--- src/rtl/dma_data_fifo.sv ---
// dma_data_fifo: synchronous beat FIFO between the DMA read-return side and the write-burst side.
//   Ports:
//     i_clk          clock, all logic on the rising edge
//     i_rst_n        synchronous reset, active-low, highest priority
//     i_flush        synchronous clear of pointers, count and sticky flags (rdata holds)
//     i_wen/i_wdata  push request and data
//     i_ren          pop request; o_rdata is valid the cycle after an accepted pop
//     o_is_empty     count == 0
//     o_is_full      count == DEPTH
//     o_almost_full  count >= AFULL_LEVEL
//     o_count        occupancy 0..DEPTH
//     o_overflow     sticky: push attempted while full
//     o_underflow    sticky: pop attempted while empty
module dma_data_fifo #(
    parameter int DATA_WIDTH  = 32,
    parameter int DEPTH_LOG2  = 4,
    parameter int AFULL_LEVEL = 12
) (
    input  logic                  i_clk,
    input  logic                  i_rst_n,
    input  logic                  i_flush,
    input  logic                  i_wen,
    input  logic [DATA_WIDTH-1:0] i_wdata,
    input  logic                  i_ren,
    output logic [DATA_WIDTH-1:0] o_rdata,
    output logic                  o_is_empty,
    output logic                  o_is_full,
    output logic                  o_almost_full,
    output logic [DEPTH_LOG2:0]   o_count,
    output logic                  o_overflow,
    output logic                  o_underflow
);
    localparam int DEPTH = 1 << DEPTH_LOG2;
    localparam logic [DEPTH_LOG2:0] FULL_CNT  = (DEPTH_LOG2+1)'(DEPTH);
    localparam logic [DEPTH_LOG2:0] AFULL_CNT = (DEPTH_LOG2+1)'(AFULL_LEVEL);

    // The FIFO must hold at least one complete 8-beat burst.
    if (DEPTH_LOG2 < 3) begin : g_depth_check
        $error("dma_data_fifo: DEPTH must be >= 8");
    end

    logic [DATA_WIDTH-1:0] r_mem [DEPTH];
    logic [DEPTH_LOG2-1:0] r_wr_ptr;
    logic [DEPTH_LOG2-1:0] r_rd_ptr;
    logic [DEPTH_LOG2:0]   r_count;
    logic [DATA_WIDTH-1:0] r_rdata;
    logic                  r_overflow;
    logic                  r_underflow;

    logic w_empty;
    logic w_full;
    logic w_push_ok;
    logic w_pop_ok;

    // Status comes from the registered count, so a same-cycle pop cannot make room
    // for a push and a same-cycle push cannot feed a pop (no write-through).
    assign w_empty   = (r_count == '0);
    assign w_full    = (r_count == FULL_CNT);
    assign w_push_ok = i_wen & ~w_full;
    assign w_pop_ok  = i_ren & ~w_empty;

    // Storage is deliberately not reset; only accepted pushes outside reset/flush write.
    always_ff @(posedge i_clk) begin
        if (i_rst_n && !i_flush && w_push_ok)
            r_mem[r_wr_ptr] <= i_wdata;
    end

    always_ff @(posedge i_clk) begin
        if (!i_rst_n) begin
            r_wr_ptr    <= '0;
            r_rd_ptr    <= '0;
            r_count     <= '0;
            r_rdata     <= '0;
            r_overflow  <= 1'b0;
            r_underflow <= 1'b0;
        end else if (i_flush) begin
            r_wr_ptr    <= '0;
            r_rd_ptr    <= '0;
            r_count     <= '0;
            r_overflow  <= 1'b0;
            r_underflow <= 1'b0;
        end else begin
            if (w_push_ok)
                r_wr_ptr <= r_wr_ptr + 1'b1;
            if (w_pop_ok) begin
                r_rd_ptr <= r_rd_ptr + 1'b1;
                r_rdata  <= r_mem[r_rd_ptr];
            end
            if (w_push_ok && !w_pop_ok)
                r_count <= r_count + 1'b1;
            else if (w_pop_ok && !w_push_ok)
                r_count <= r_count - 1'b1;
            if (i_wen && w_full)
                r_overflow <= 1'b1;
            if (i_ren && w_empty)
                r_underflow <= 1'b1;
        end
    end

    assign o_rdata       = r_rdata;
    assign o_is_empty    = w_empty;
    assign o_is_full     = w_full;
    assign o_almost_full = (r_count >= AFULL_CNT);
    assign o_count       = r_count;
    assign o_overflow    = r_overflow;
    assign o_underflow   = r_underflow;
endmodule

--- config.mk ---
export PLATFORM = asap7
export DESIGN_NAME = dma_data_fifo
export DESIGN_NICKNAME = d
export VERILOG_FILES = /design/src/rtl/dma_data_fifo.sv
export SDC_FILE = /design/constraint.sdc
export NUM_CORES = 1
export LEC_CHECK = 0
export ABC_CLOCK_PERIOD_IN_PS = 360
export CORE_MARGIN = 1
export CORE_UTILIZATION = 55
export CORNER = TC
export DETAILED_ROUTE_END_ITERATION = 16
export DONT_BUFFER_PORTS = 1
export MAX_ROUTING_LAYER = M5
export PLACE_DENSITY = 0.76
export SLEW_MARGIN = 40
export SYNTH_ARGS = -nofsm -noshare
export SYNTH_HDL_FRONTEND = slang
export SYNTH_SLANG_ARGS = --single-unit
--- constraint.sdc ---
# times in ps, capacitances in fF
create_clock -name i_clk -period 360 [get_ports i_clk]
set_clock_uncertainty 20 [all_clocks]
set_input_delay 0 -clock i_clk [delete_from_list [all_inputs] [get_ports i_clk]]
set_output_delay 0 -clock i_clk [all_outputs]
set_load 0.5 [all_outputs]
# Yosys cells after proc, flatten, opt, wreduce, memory -nomap -nowiden
# Memories as Yosys holds them, arrays and structs flattened. A register that Yosys moved wholly into a read port is not among the register bits.
# Cells that the tools add are included.
dict set report op_classes {
  n_addsub 4
  magnitude_cmp 1
  eq_ne 1
  n_mux 4
  bitwise 6
  n_reduce_logical 14
}
# op n
set ops {}
lappend ops {{2-to-1 mux 5 bit} 2}
lappend ops {{adder 4 x 1 -> 4 bit (second input constant)} 2}
lappend ops {{logical AND 1 bit} 6}
lappend ops {{adder 5 x 1 -> 5 bit (second input constant)} 1}
lappend ops {{== test 5 bit (second input constant)} 1}
lappend ops {{greater-or-equal comparator 5 x 4 -> 1 bit (second input constant)} 1}
lappend ops {{logical NOT 5 bit} 1}
lappend ops {{subtractor 5 x 1 -> 5 bit (second input constant)} 1}
lappend ops {{logical NOT 1 bit} 4}
lappend ops {{inverter 1 bit} 4}
lappend ops {{bitwise AND 1 bit} 2}
lappend ops {{2-to-1 mux 1 bit} 2}
lappend ops {{AND reduction 2 bit} 1}
lappend ops {{nonzero test 2 bit} 1}
lappend ops {{OR reduction 2 bit} 1}
dict set report totals {
  register_bits 15
  mem_bits_rw 512
  out_inout_bits 42
  mem_count 1
}
# name depth word_bits read_ports rd_clocked_by_memory_dff write_ports line
set mem_list {}
lappend mem_list {r_mem 16 32 1 1 1 42} ;# logic [DATA_WIDTH-1:0] r_mem [DEPTH];

# Depth between registers and ports, before layout
# Gate-level depths: netlist of the first run.
dict set report logic_depth {
  word_depth 7
  ltp_mapped 11
}

# Worst setup path before layout of the first run
# No wires, ideal clock.
dict set report synth_path {
  path_kind {register to register}
  from {register r_count[2] (netlist: o_count[2])}
  to {register r_count[3] (netlist: o_count[3])}
  setup_time_ps 17.8
  arrival_time_ps 338.6
  required_time_ps 322.2
  setup_slack_ps -16.4
  stages_incl_launch_ff 10
  path_buffers 1
  path_cell_list {DFFHQNx1 -> AND4x2 -> AOI21x1 -> BUFx6f -> AND2x2 -> MAJx2 -> FAx1 -> AND3x1 -> OA21x2 -> OA21x2}
}
dict set report synth_between {
  elab_chain_cells 6
}
# item line
set synth_lines {}
lappend synth_lines {{start, declared} 45} ;# logic [DEPTH_LOG2:0] r_count;
lappend synth_lines {{start signal, assigned} 90} ;# r_count <= r_count + 1'b1;
lappend synth_lines {{start signal, assigned} 92} ;# r_count <= r_count - 1'b1;
lappend synth_lines {{branches (longest 6 deep; another with subtractor 5 x 1 -> 5 bit)} -}
# Parallel ways; which one is timed is not known. The select of a mux whose other input is x is not followed.
# A chain may end at the register's enable or synchronous reset.

==> results of run 1 <==
## report_power, final
group | leakage [nW] | total (mW) | internal, mW | switching [mW]
clock | 22.4 | 1.48 | 0.807 | 0.672
combinational | 258 | 0.439 | 0.248 | 0.190
sequential | 121 | 2.05 | 1.98 | 0.0693
## how the worst min path moves through the flow
stage | to | slack [ps] | cells past startpoint
final | r_mem[14][23]$_DFFE_PP_ | 6 | 7
after global placement | o_rdata[27]$_SDFFE_PN0P_ | -13 | 1
after global routing | r_mem[10][23]$_DFFE_PP_ | 4 | 7
after CTS | r_mem[8][29]$_DFFE_PP_ | 2 | 7
after detailed placement | o_rdata[27]$_SDFFE_PN0P_ | -12 | 1
after floorplan | r_mem[6][12]$_DFFE_PP_ | -13 | 2
## sequential cells by signal (all words and copies together), names as in the netlist
register,cells
o_count,5
o_overflow,1
o_rdata,32
o_underflow,1
r_mem,512
r_rd_ptr,4
r_wr_ptr,4
## critical path: stages (launching register included)
cell and delay (ps):
DFFHQNx3 68, BUFx6f 30, INVx3 15, BUFx6f 30, AO21x1 42, AOI221x1 16
AO221x1 44, AND3x1 29
## layer usage
metal	vias up	global-route usage, %	routed length [um]
M1	9722	-	-
M2	13851	28.20	3034
M3	1493	24.74	3928
M4	113	1.675	761
M5	0	1.316	130
M6	0	-	0
M7	-	-	0
## final cells by class
class | count | area (um^2) | area share (%)
clock buffers | 45 | 13.28 | 3.304
clock inverters | 11 | 1.327 | 0.3301
inverters | 202 | 8.908 | 2.216
multi-input cells | 1836 | 177.9 | 44.26
flip-flops and latches | 559 | 163.1 | 40.58
well taps | 241 | 7.028 | 1.748
repair buffers | 339 | 30.41 | 7.566
## cell families after synthesis
group | synth area share, %
buffers and inverters | 9.403
AOI/OAI and AO/OA | 24.66
DFF | 43.34
and+or+nand+nor | 22.26
adders and majority gates | 0.08915
xor gates and xnor gates | 0.2558
## through the flow
| stage | TNS, ps | power, mW |
|---|---|---|
| 5_1_grt | 0 | 4.039 |
| 4_1_cts | 0 | 3.966 |
| 6_report | 0 | 3.965 |
| 3_5_place_dp | 0 | 2.471 |
| 2_1_floorplan | -1.810 | 2.454 |
| 3_3_place_gp | 0 | 2.466 |
## cells in the mapped netlist (all sizes together) (2+ instances only)
cell type / count
INV: 202
NOR3: 2
OA33: 10
AND4: 9
AO221: 27
OR3: 58
NAND2: 347
OAI21: 7
DFFHQN: 559
AOI221: 55
OA21: 162
OA211: 149
OR4: 10
AND2: 126
XNOR2: 6
BUF: 256
OR2: 2
AND3: 47
AO21: 468
NOR2: 347
## what timing repair did
action | 4_1_cts | 5_1_grt
setup buffers | 0 | 4
resized for setup | 0 | 11
endpoints found under the hold margin | 559 | 0
setup endpoints to repair | 0 | 28
hold buffers | 241 | 0
==> results.py, run 1 <==
metrics = {
    "job": {
        "max_cap_violations": 0,
    },
    "logic_synthesis": {
        "postSynthCellCount": 2853,
        "synth_cell_types": 32,
        "async_flop_share_pct": 0,
        "ys_top_cells_by_area": "DFFHQNx1 (43%), AO21x1 (10%), NAND2x1 (8.1%)",
        "ys.flop_type": "DFFHQNx1",
        "synth.largest_area_cell": "DFFHQNx1",
        "ys_seq_area_share_pct": 43.34,
        "synth_nets": 2891,
        "ys_ff_latch": 559,
        "synth_area_um2": 376.1,
        "avgSynthCellArea_um2": 0.1318,
        "ys_warn_count": 1,
        "synth_top_area_share_pct": 43.34,
    },
    "placement": {
        "place.gp.congestion": 0.6262,
        "dpl_cell_area_um2": 368.9,
        "place_hpwl_um": 4913,
        "port_buffers": 0,
        "placedCellCount": 2932,
        "dp_slack_ps": 14.03,
    },
    "sta": {
        "slew_viol_final": 0,
        "clock.fmax_mhz": 2882,
        "worstMarginPinSlew_ps": 164.9,
        "period_share_pct": 96.39,
        "slew_headroom_pct": 48.48,
        "setup_slack_ps": 13.00,
        "fin_crit_ps": 347.0,
        "grt_setup_unrepaired": "false",
        "timing.hold.ws_ps": 6.341,
        "setup_viol": 0,
        "hold_violations": 0,
    },
    "clocking": {
        "root_buffer": "BUFx8",
        "cts_made_buffers": 30,
        "clk_latency_ps": 104,
        "clockBufferDepth": 3,
        "cts_tree": "done",
        "clock-sinks": 559,
        "clk_pin_slew_worst_paths_ps": 19,
        "h-tree-depth": 1,
    },
    "cells_and_area": {
        "final_util_pct": 59.46,
        "nets": 3006,
        "final_cell_mix": "DFFHQNx1 (553), AO21x1 (443), NOR2x1 (347)",
        "diodes": 0,
        "syn_to_final_growth_pct": 6.869,
        "drive_gt1_share_pct": 29.71,
        "final_cells": 3233,
        "nFillCells": 3264,
        "stdcell_area_um2": 402.0,
        "mostFrequentLayoutCell": "DFFHQNx1",
    },
    "global_route": {
        "grt_first_pass_wirelength_um": 12050,
        "grt_max_degree": 65,
        "grt_pass1_vias": 22983,
        "grtUsageTotal_pct": 15.07,
        "gr-total-overflow": 0,
    },
    "worst_setup_path": {
        "cp_data_required_time_ps": 424,
        "reg2reg_depth": 7,
        "startpoint": "r_rd_ptr[0]$_SDFFE_PP0P_",
        "r2r_setup_slack_ps": 13,
        "worst_setup_path_end_kind": "register",
        "critical_path_class": "register to register",
        "rr_endpoint": "o_rdata[11]$_SDFFE_PN0P_",
        "endpoint": "o_rdata[11]$_SDFFE_PN0P_",
        "r2r-start": "r_rd_ptr[0]$_SDFFE_PP0P_",
        "crit_arrival_ps": 411,
        "cp_max_fo": 57,
        "worstSetupStartpointType": "register",
    },
    "drt": {
        "ant_nets": 0,
        "wl_per_cell_um": 2.430,
        "totalWireLength_um": 7855,
        "drc": 0,
        "drtPass1Iterations": 4,
        "drt_iter0_markers": 658,
        "via_per_inst": 7.788,
        "via_count": 25179,
    },
    "die": {
        "coreArea_um2": 676.0,
        "fp.dieH_um": 28.15,
        "start_util_pct": 55.64,
        "chipWidth_um": 28.15,
        "placementRows": 96,
        "die_area_um2": 792.5,
        "io_pins": 79,
    },
    "power_and_ir_drop": {
        "p_per_area_nw_per_um2": 9865,
        "p_leak_nw": 401.2,
        "vdd_drop_max_mv": 5.679,
    },
    "worst_hold_path": {
        "worstHoldPathType": "input port to register",
        "hp-start": "i_wdata[23]",
    },
    "run_status": {
        "run_status": "complete, no violations",
    },
}
Note: power is estimated with default switching activity, not from simulation.
==> run 2: changes to the inputs <==
SETUP_SLACK_MARGIN = 40.0   (was not set)
==> run 2 against run 1 <==
Effect of this change:
- via count grew 8.1%
- routed wire length grew 22%
- largest power group unchanged
- non-clock buffer count grew 137
- die area is the same
- sequential share of layout area shrank 3.2 points
- critical path depth shrank 1
- critical path type unchanged
- register-to-register slack is essentially flat
- sequential power is essentially flat
- core utilization grew 5.1 points
- power shrank 0.57%
- fmax shrank 0.35%
- clock-buffer cell count shrank 4
==> results.py, run 2 (synthesis results as in run 1) <==
metrics = {
    "die": {
        "die_area_um2": 792.5,
        "fp.dieH_um": 28.15,
        "coreArea_um2": 676.0,
        "chipWidth_um": 28.15,
        "placementRows": 96,
        "start_util_pct": 55.64,
        "io_pins": 79,
    },
    "clocking": {
        "cts_made_buffers": 29,
        "root_buffer": "BUFx8",
        "clk_latency_ps": 103,
        "clk_pin_slew_worst_paths_ps": 19,
        "cts_tree": "done",
        "h-tree-depth": 1,
        "clockBufferDepth": 3,
        "clock-sinks": 559,
    },
    "drt": {
        "via_count": 27228,
        "ant_nets": 0,
        "dr_wl_m3_um": 4774,
        "drtPass1Iterations": 4,
        "wl_m4_um": 1300,
        "wl_per_cell_um": 2.846,
        "drt_iter0_markers": 643,
        "drc": 0,
        "totalWireLength_um": 9582,
        "m2Wirelength_um": 3312,
        "via_per_inst": 8.087,
    },
    "cells_and_area": {
        "nets": 3142,
        "drive_gt1_share_pct": 37.20,
        "final_util_pct": 64.56,
        "diodes": 0,
        "syn_to_final_growth_pct": 16.02,
        "largest_register_ffs": 512,
        "mostFrequentLayoutCell": "DFFHQNx1",
        "final_cell_mix": "DFFHQNx1 (553), AO21x1 (443), NAND2x1 (298)",
        "regMostFlops": "r_mem",
    },
    "worst_setup_path": {
        "worstSetupStartpointType": "register",
        "cp_data_required_time_ps": 427,
        "crit_arrival_ps": 416,
        "cp_max_fo": 49,
        "reg2reg_depth": 6,
        "critical_path_class": "register to register",
        "worst_setup_path_end_kind": "register",
    },
    "placement": {
        "place_hpwl_um": 5015,
        "place.gp.congestion": 0.6217,
        "port_buffers": 0,
    },
    "run_status": {
        "run_status": "complete, no violations",
    },
    "power_and_ir_drop": {
        "p_total_mw": 3.943,
        "p_leak_nw": 490.7,
        "p_per_area_nw_per_um2": 9034,
        "vdd_drop_max_mv": 5.488,
    },
    "sta": {
        "finalSetupTns_ps": 0,
        "setup_viol": 0,
        "clock.fmax_mhz": 2872,
        "slew_viol_final": 0,
        "worstMarginPinSlew_ps": 179.5,
        "period_share_pct": 96.73,
        "slew_headroom_pct": 43.92,
        "fin_crit_ps": 348.2,
        "hold_violations": 0,
        "grt_setup_unrepaired": "true",
    },
    "global_route": {
        "gr-total-overflow": 0,
        "grt_first_pass_wirelength_um": 12600,
        "grt_max_degree": 98,
        "grt_pass1_vias": 23276,
        "grtUsageTotal_pct": 15.88,
    },
    "job": {
        "max_cap_violations": 0,
    },
    "worst_hold_path": {
        "worstHoldPathType": "input port to register",
        "hold_depth": 7,
    },
}
==> run 2: cell count changes in the layout (fill, tap and decap cells not counted), moves of 6 or more <==
cell     delta
NOR2x1     -73
NOR2x2     +73
BUFx12f    +68
NAND2x1    -48
NAND2x2    +48
BUFx6f     +25
BUFx4f     +18
BUFx3       +8
AND3x1      -7
BUFx4       +7
BUFx16f     +6
INVx3       +6
==> run 2: worst paths after layout <==
| check | from | to | slack, ps |
|---|---|---|---|
| worst max register to register | r_rd_ptr[1]$_SDFFE_PP0P_ | o_rdata[24]$_SDFFE_PN0P_ | 12 |
| worst min-delay path | i_wdata[11] | r_mem[4][11]$_DFFE_PP_ | 5 |
| worst max-delay path | r_rd_ptr[1]$_SDFFE_PP0P_ | o_rdata[24]$_SDFFE_PN0P_ | 12 |
| worst min register to register | r_mem[6][1]$_DFFE_PP_ | r_mem[6][1]$_DFFE_PP_ | 32 |
==> run 2: metal layers <==
metal | up-vias | global-route usage [%] | share of wire, %
M1 | 9992 | - | -
M2 | 14975 | 30.26 | 35
M3 | 2086 | 25.88 | 50
M4 | 175 | 1.501 | 14
M5 | 0 | 1.316 | 2.0
M6 | 0 | - | 0
M7 | - | - | 0
==> run 2: layout make-up <==
cell class              count  area, um^2
clock buffers              41       12.22
clock inverters            12      0.8748
fillers                  3109       239.6
inverters                 202       8.967
multi-input cells        1836       185.9
flip-flops and latches    559       163.1
well taps                 241       7.028
repair buffers            476       58.29
==> run 2: timing repair <==
action	in CTS	in global routing
resized for setup	59	377
setup buffers	15	45
hold buffers	253	0
setup endpoints to repair	446	387
hold endpoints to repair	559	0
pin swaps	12	45
gates cloned	7	54
==> run 2: per-stage QoR <==
stage / cell area (um^2) / hold WS (ps) / instances / setup slack (ps)
2_1_floorplan: 376.2 / -12.77 / 2853 / -1.810
3_3_place_gp: 370.0 / -11.34 / 2940 / 18.91
3_5_place_dp: 370.0 / -10.99 / 2940 / 13.98
4_1_cts: 405.7 / 0.2202 / 3268 / 33.83
5_1_grt: 436.4 / 4.261 / 3367 / 17.47
6_report: 436.4 / 5.457 / 3367 / 11.78
==> run 2: power by group <==
| group | internal (mW) | switching [mW] |
|---|---|---|
| Combinational | 0.283 | 0.207 |
| Sequential | 1.98 | 0.0842 |
| Clock | 0.737 | 0.654 |
| Total | 3.00 | 0.945 |
==> run 2: worst max-delay path, stage by stage (launching register included) <==
cell and delay (ps):
DFFHQNx3 79, BUFx24 37, NAND2x1 41, OA211x2 33
OA33x2 26, AO21x1 20, AND3x1 24
==> run 3: changes to the inputs <==
ABC_CLOCK_PERIOD_IN_PS = 436   (was 360)
PLACE_DENSITY = 0.73   (was 0.76)
clock period = 436 ps   (was 360 ps; I/O delays follow)
==> run 3 against run 2 <==
Effect of this change:
- the run now ends with hold timing unresolved
- global-route usage shrank 0.69 points
- worst setup slack gained 37 ps
- critical path depth grew 1
- clock power shrank 23%
==> results.py, run 3 (synthesis results as in run 1) <==
metrics = {
    "run_status": {
        "run_status": "complete, but fails checks",
        "violations": "hold timing",
    },
    "clocking": {
        "clock-sinks": 559,
        "clockBufferDepth": 3,
        "cts_made_buffers": 29,
        "clk_latency_ps": 103,
        "root_buffer": "BUFx8",
        "clk_pin_slew_worst_paths_ps": 29,
        "cts_tree": "done",
        "h-tree-depth": 1,
    },
    "die": {
        "placementRows": 96,
        "start_util_pct": 55.64,
        "die_area_um2": 792.5,
        "chipWidth_um": 28.15,
        "coreArea_um2": 676.0,
        "fp.dieH_um": 28.15,
        "io_pins": 79,
    },
    "power_and_ir_drop": {
        "p_per_area_nw_per_um2": 7923,
        "vdd_drop_max_mv": 4.738,
        "p_clk_share_pct": 34.3,
        "p_comb_share_pct": 11.5,
        "p_leak_nw": 385.0,
        "seqPwrFrac_pct": 54.2,
        "power_switching_uw": 733.8,
        "intPower_mw": 2.394,
        "swShare_pct": 23.46,
    },
    "cells_and_area": {
        "final_util_pct": 58.40,
        "drive_gt1_share_pct": 28.75,
        "diodes": 0,
        "largest_register_ffs": 512,
        "nets": 2966,
        "mostFrequentLayoutCell": "DFFHQNx1",
        "syn_to_final_growth_pct": 4.958,
        "regMostFlops": "r_mem",
        "final_cell_mix": "DFFHQNx1 (552), AO21x1 (444), NOR2x1 (347)",
    },
    "worst_setup_path": {
        "cp_max_fo": 106,
        "worst_setup_path_end_kind": "register",
        "worstSetupStartpointType": "register",
        "crit_arrival_ps": 456,
        "critical_path_class": "register to register",
        "cp_data_required_time_ps": 504,
    },
    "sta": {
        "worstMarginPinSlew_ps": 180.7,
        "fin_crit_ps": 387.5,
        "clock.fmax_mhz": 2580,
        "setup_viol": 0,
        "grt_setup_unrepaired": "false",
        "hold_violations": 1,
        "period_share_pct": 88.88,
        "slew_headroom_pct": 43.52,
        "finalSetupTns_ps": 0,
        "timing.hold.ws_ps": -0.5507,
        "slew_viol_final": 0,
    },
    "global_route": {
        "gr-total-overflow": 0,
        "grt_use_m2_pct": 29.15,
        "grt_pass1_vias": 22783,
        "grt_max_degree": 114,
        "grt_first_pass_wirelength_um": 12140,
        "busiest_layer": "M2",
        "grtUsagem3_pct": 24.55,
        "grtUsageTotal_pct": 15.18,
        "grt_util_m4_pct": 1.501,
    },
    "drt": {
        "wl_per_cell_um": 2.464,
        "drc": 0,
        "ant_nets": 0,
        "drtPass1Iterations": 6,
        "totalWireLength_um": 7862,
        "via_per_inst": 7.807,
        "via_count": 24912,
        "drt_iter0_markers": 671,
    },
    "placement": {
        "place_hpwl_um": 4542,
        "place.gp.congestion": 0.6156,
        "port_buffers": 0,
    },
    "job": {
        "max_cap_violations": 0,
    },
    "worst_hold_path": {
        "worstHoldPathType": "input port to register",
    },
}
[run 3: changes by cell type in the layout (fill, tap and decap cells not counted), sizes merged]
| cell | previous run | this run |
|---|---|---|
| INV | 214 | 205 |
| BUF | 517 | 350 |
[run 3: power groups by stage]
stage          clock network, mW  registers, mW  logic (mW)
3_3_place_gp                   0           1.75       0.286
6_report                    1.07           1.69       0.360
5_1_grt                     1.12           1.70       0.378
4_1_cts                     1.08           1.70       0.354
2_1_floorplan                  0           1.74       0.288
3_5_place_dp                   0           1.75       0.289
[run 3: critical path, stage by stage (launching register included)]
cell      delay, ps
DFFHQNx3         81
BUFx24           36
BUFx24           30
NAND2x1          38
OA211x2          33
OR3x1            20
AO221x1          36
AND3x1           28
[run 3: timing repair]
action	in CTS	in global routing
setup endpoints to repair	0	58
hold endpoints to repair	559	5
setup buffers	0	6
hold buffers	241	1
[run 3: stage by stage]
stage	setup slack [ps]	std cells	area [um^2]	power [mW]	hold slack (ps)
2_1_floorplan	59.63	2853	376.1	2.026	-12.77
5_1_grt	40.41	3191	394.8	3.193	3.557
4_1_cts	47.57	3181	393.2	3.130	1.363
3_3_place_gp	64.30	2887	363.5	2.033	-12.37
3_5_place_dp	62.36	2887	363.5	2.037	-11.93
6_report	48.47	3191	394.8	3.128	-0.5507
[run 3: layout make-up]
type | count | area [um^2]
inverter | 202 | 8.908
timing repair buffer | 300 | 25.82
multi-input combinational | 1836 | 177.8
clock buffer | 50 | 11.72
tap | 241 | 7.028
clock inverter | 3 | 0.3353
fill | 3396 | 281.2
sequential | 559 | 163.1
[run 3: worst paths after layout]
kind	cells after the start	to	start	slack, ps
max	7	o_rdata[25]$_SDFFE_PN0P_	r_rd_ptr[0]$_SDFFE_PP0P_	48
min	7	r_mem[4][10]$_DFFE_PP_	i_wdata[10]	-0.6
max reg2reg	7	o_rdata[25]$_SDFFE_PN0P_	r_rd_ptr[0]$_SDFFE_PP0P_	48
min reg2reg	1	r_mem[6][3]$_DFFE_PP_	r_mem[6][3]$_DFFE_PP_	32
[run 3: per-layer routing]
layer / wire length, um / vias up
M1: - / 9640
M2: 3145 / 13799
M3: 3894 / 1367
M4: 705 / 106
M5: 117 / 0
M6: 0 / 0
M7: 0 / -
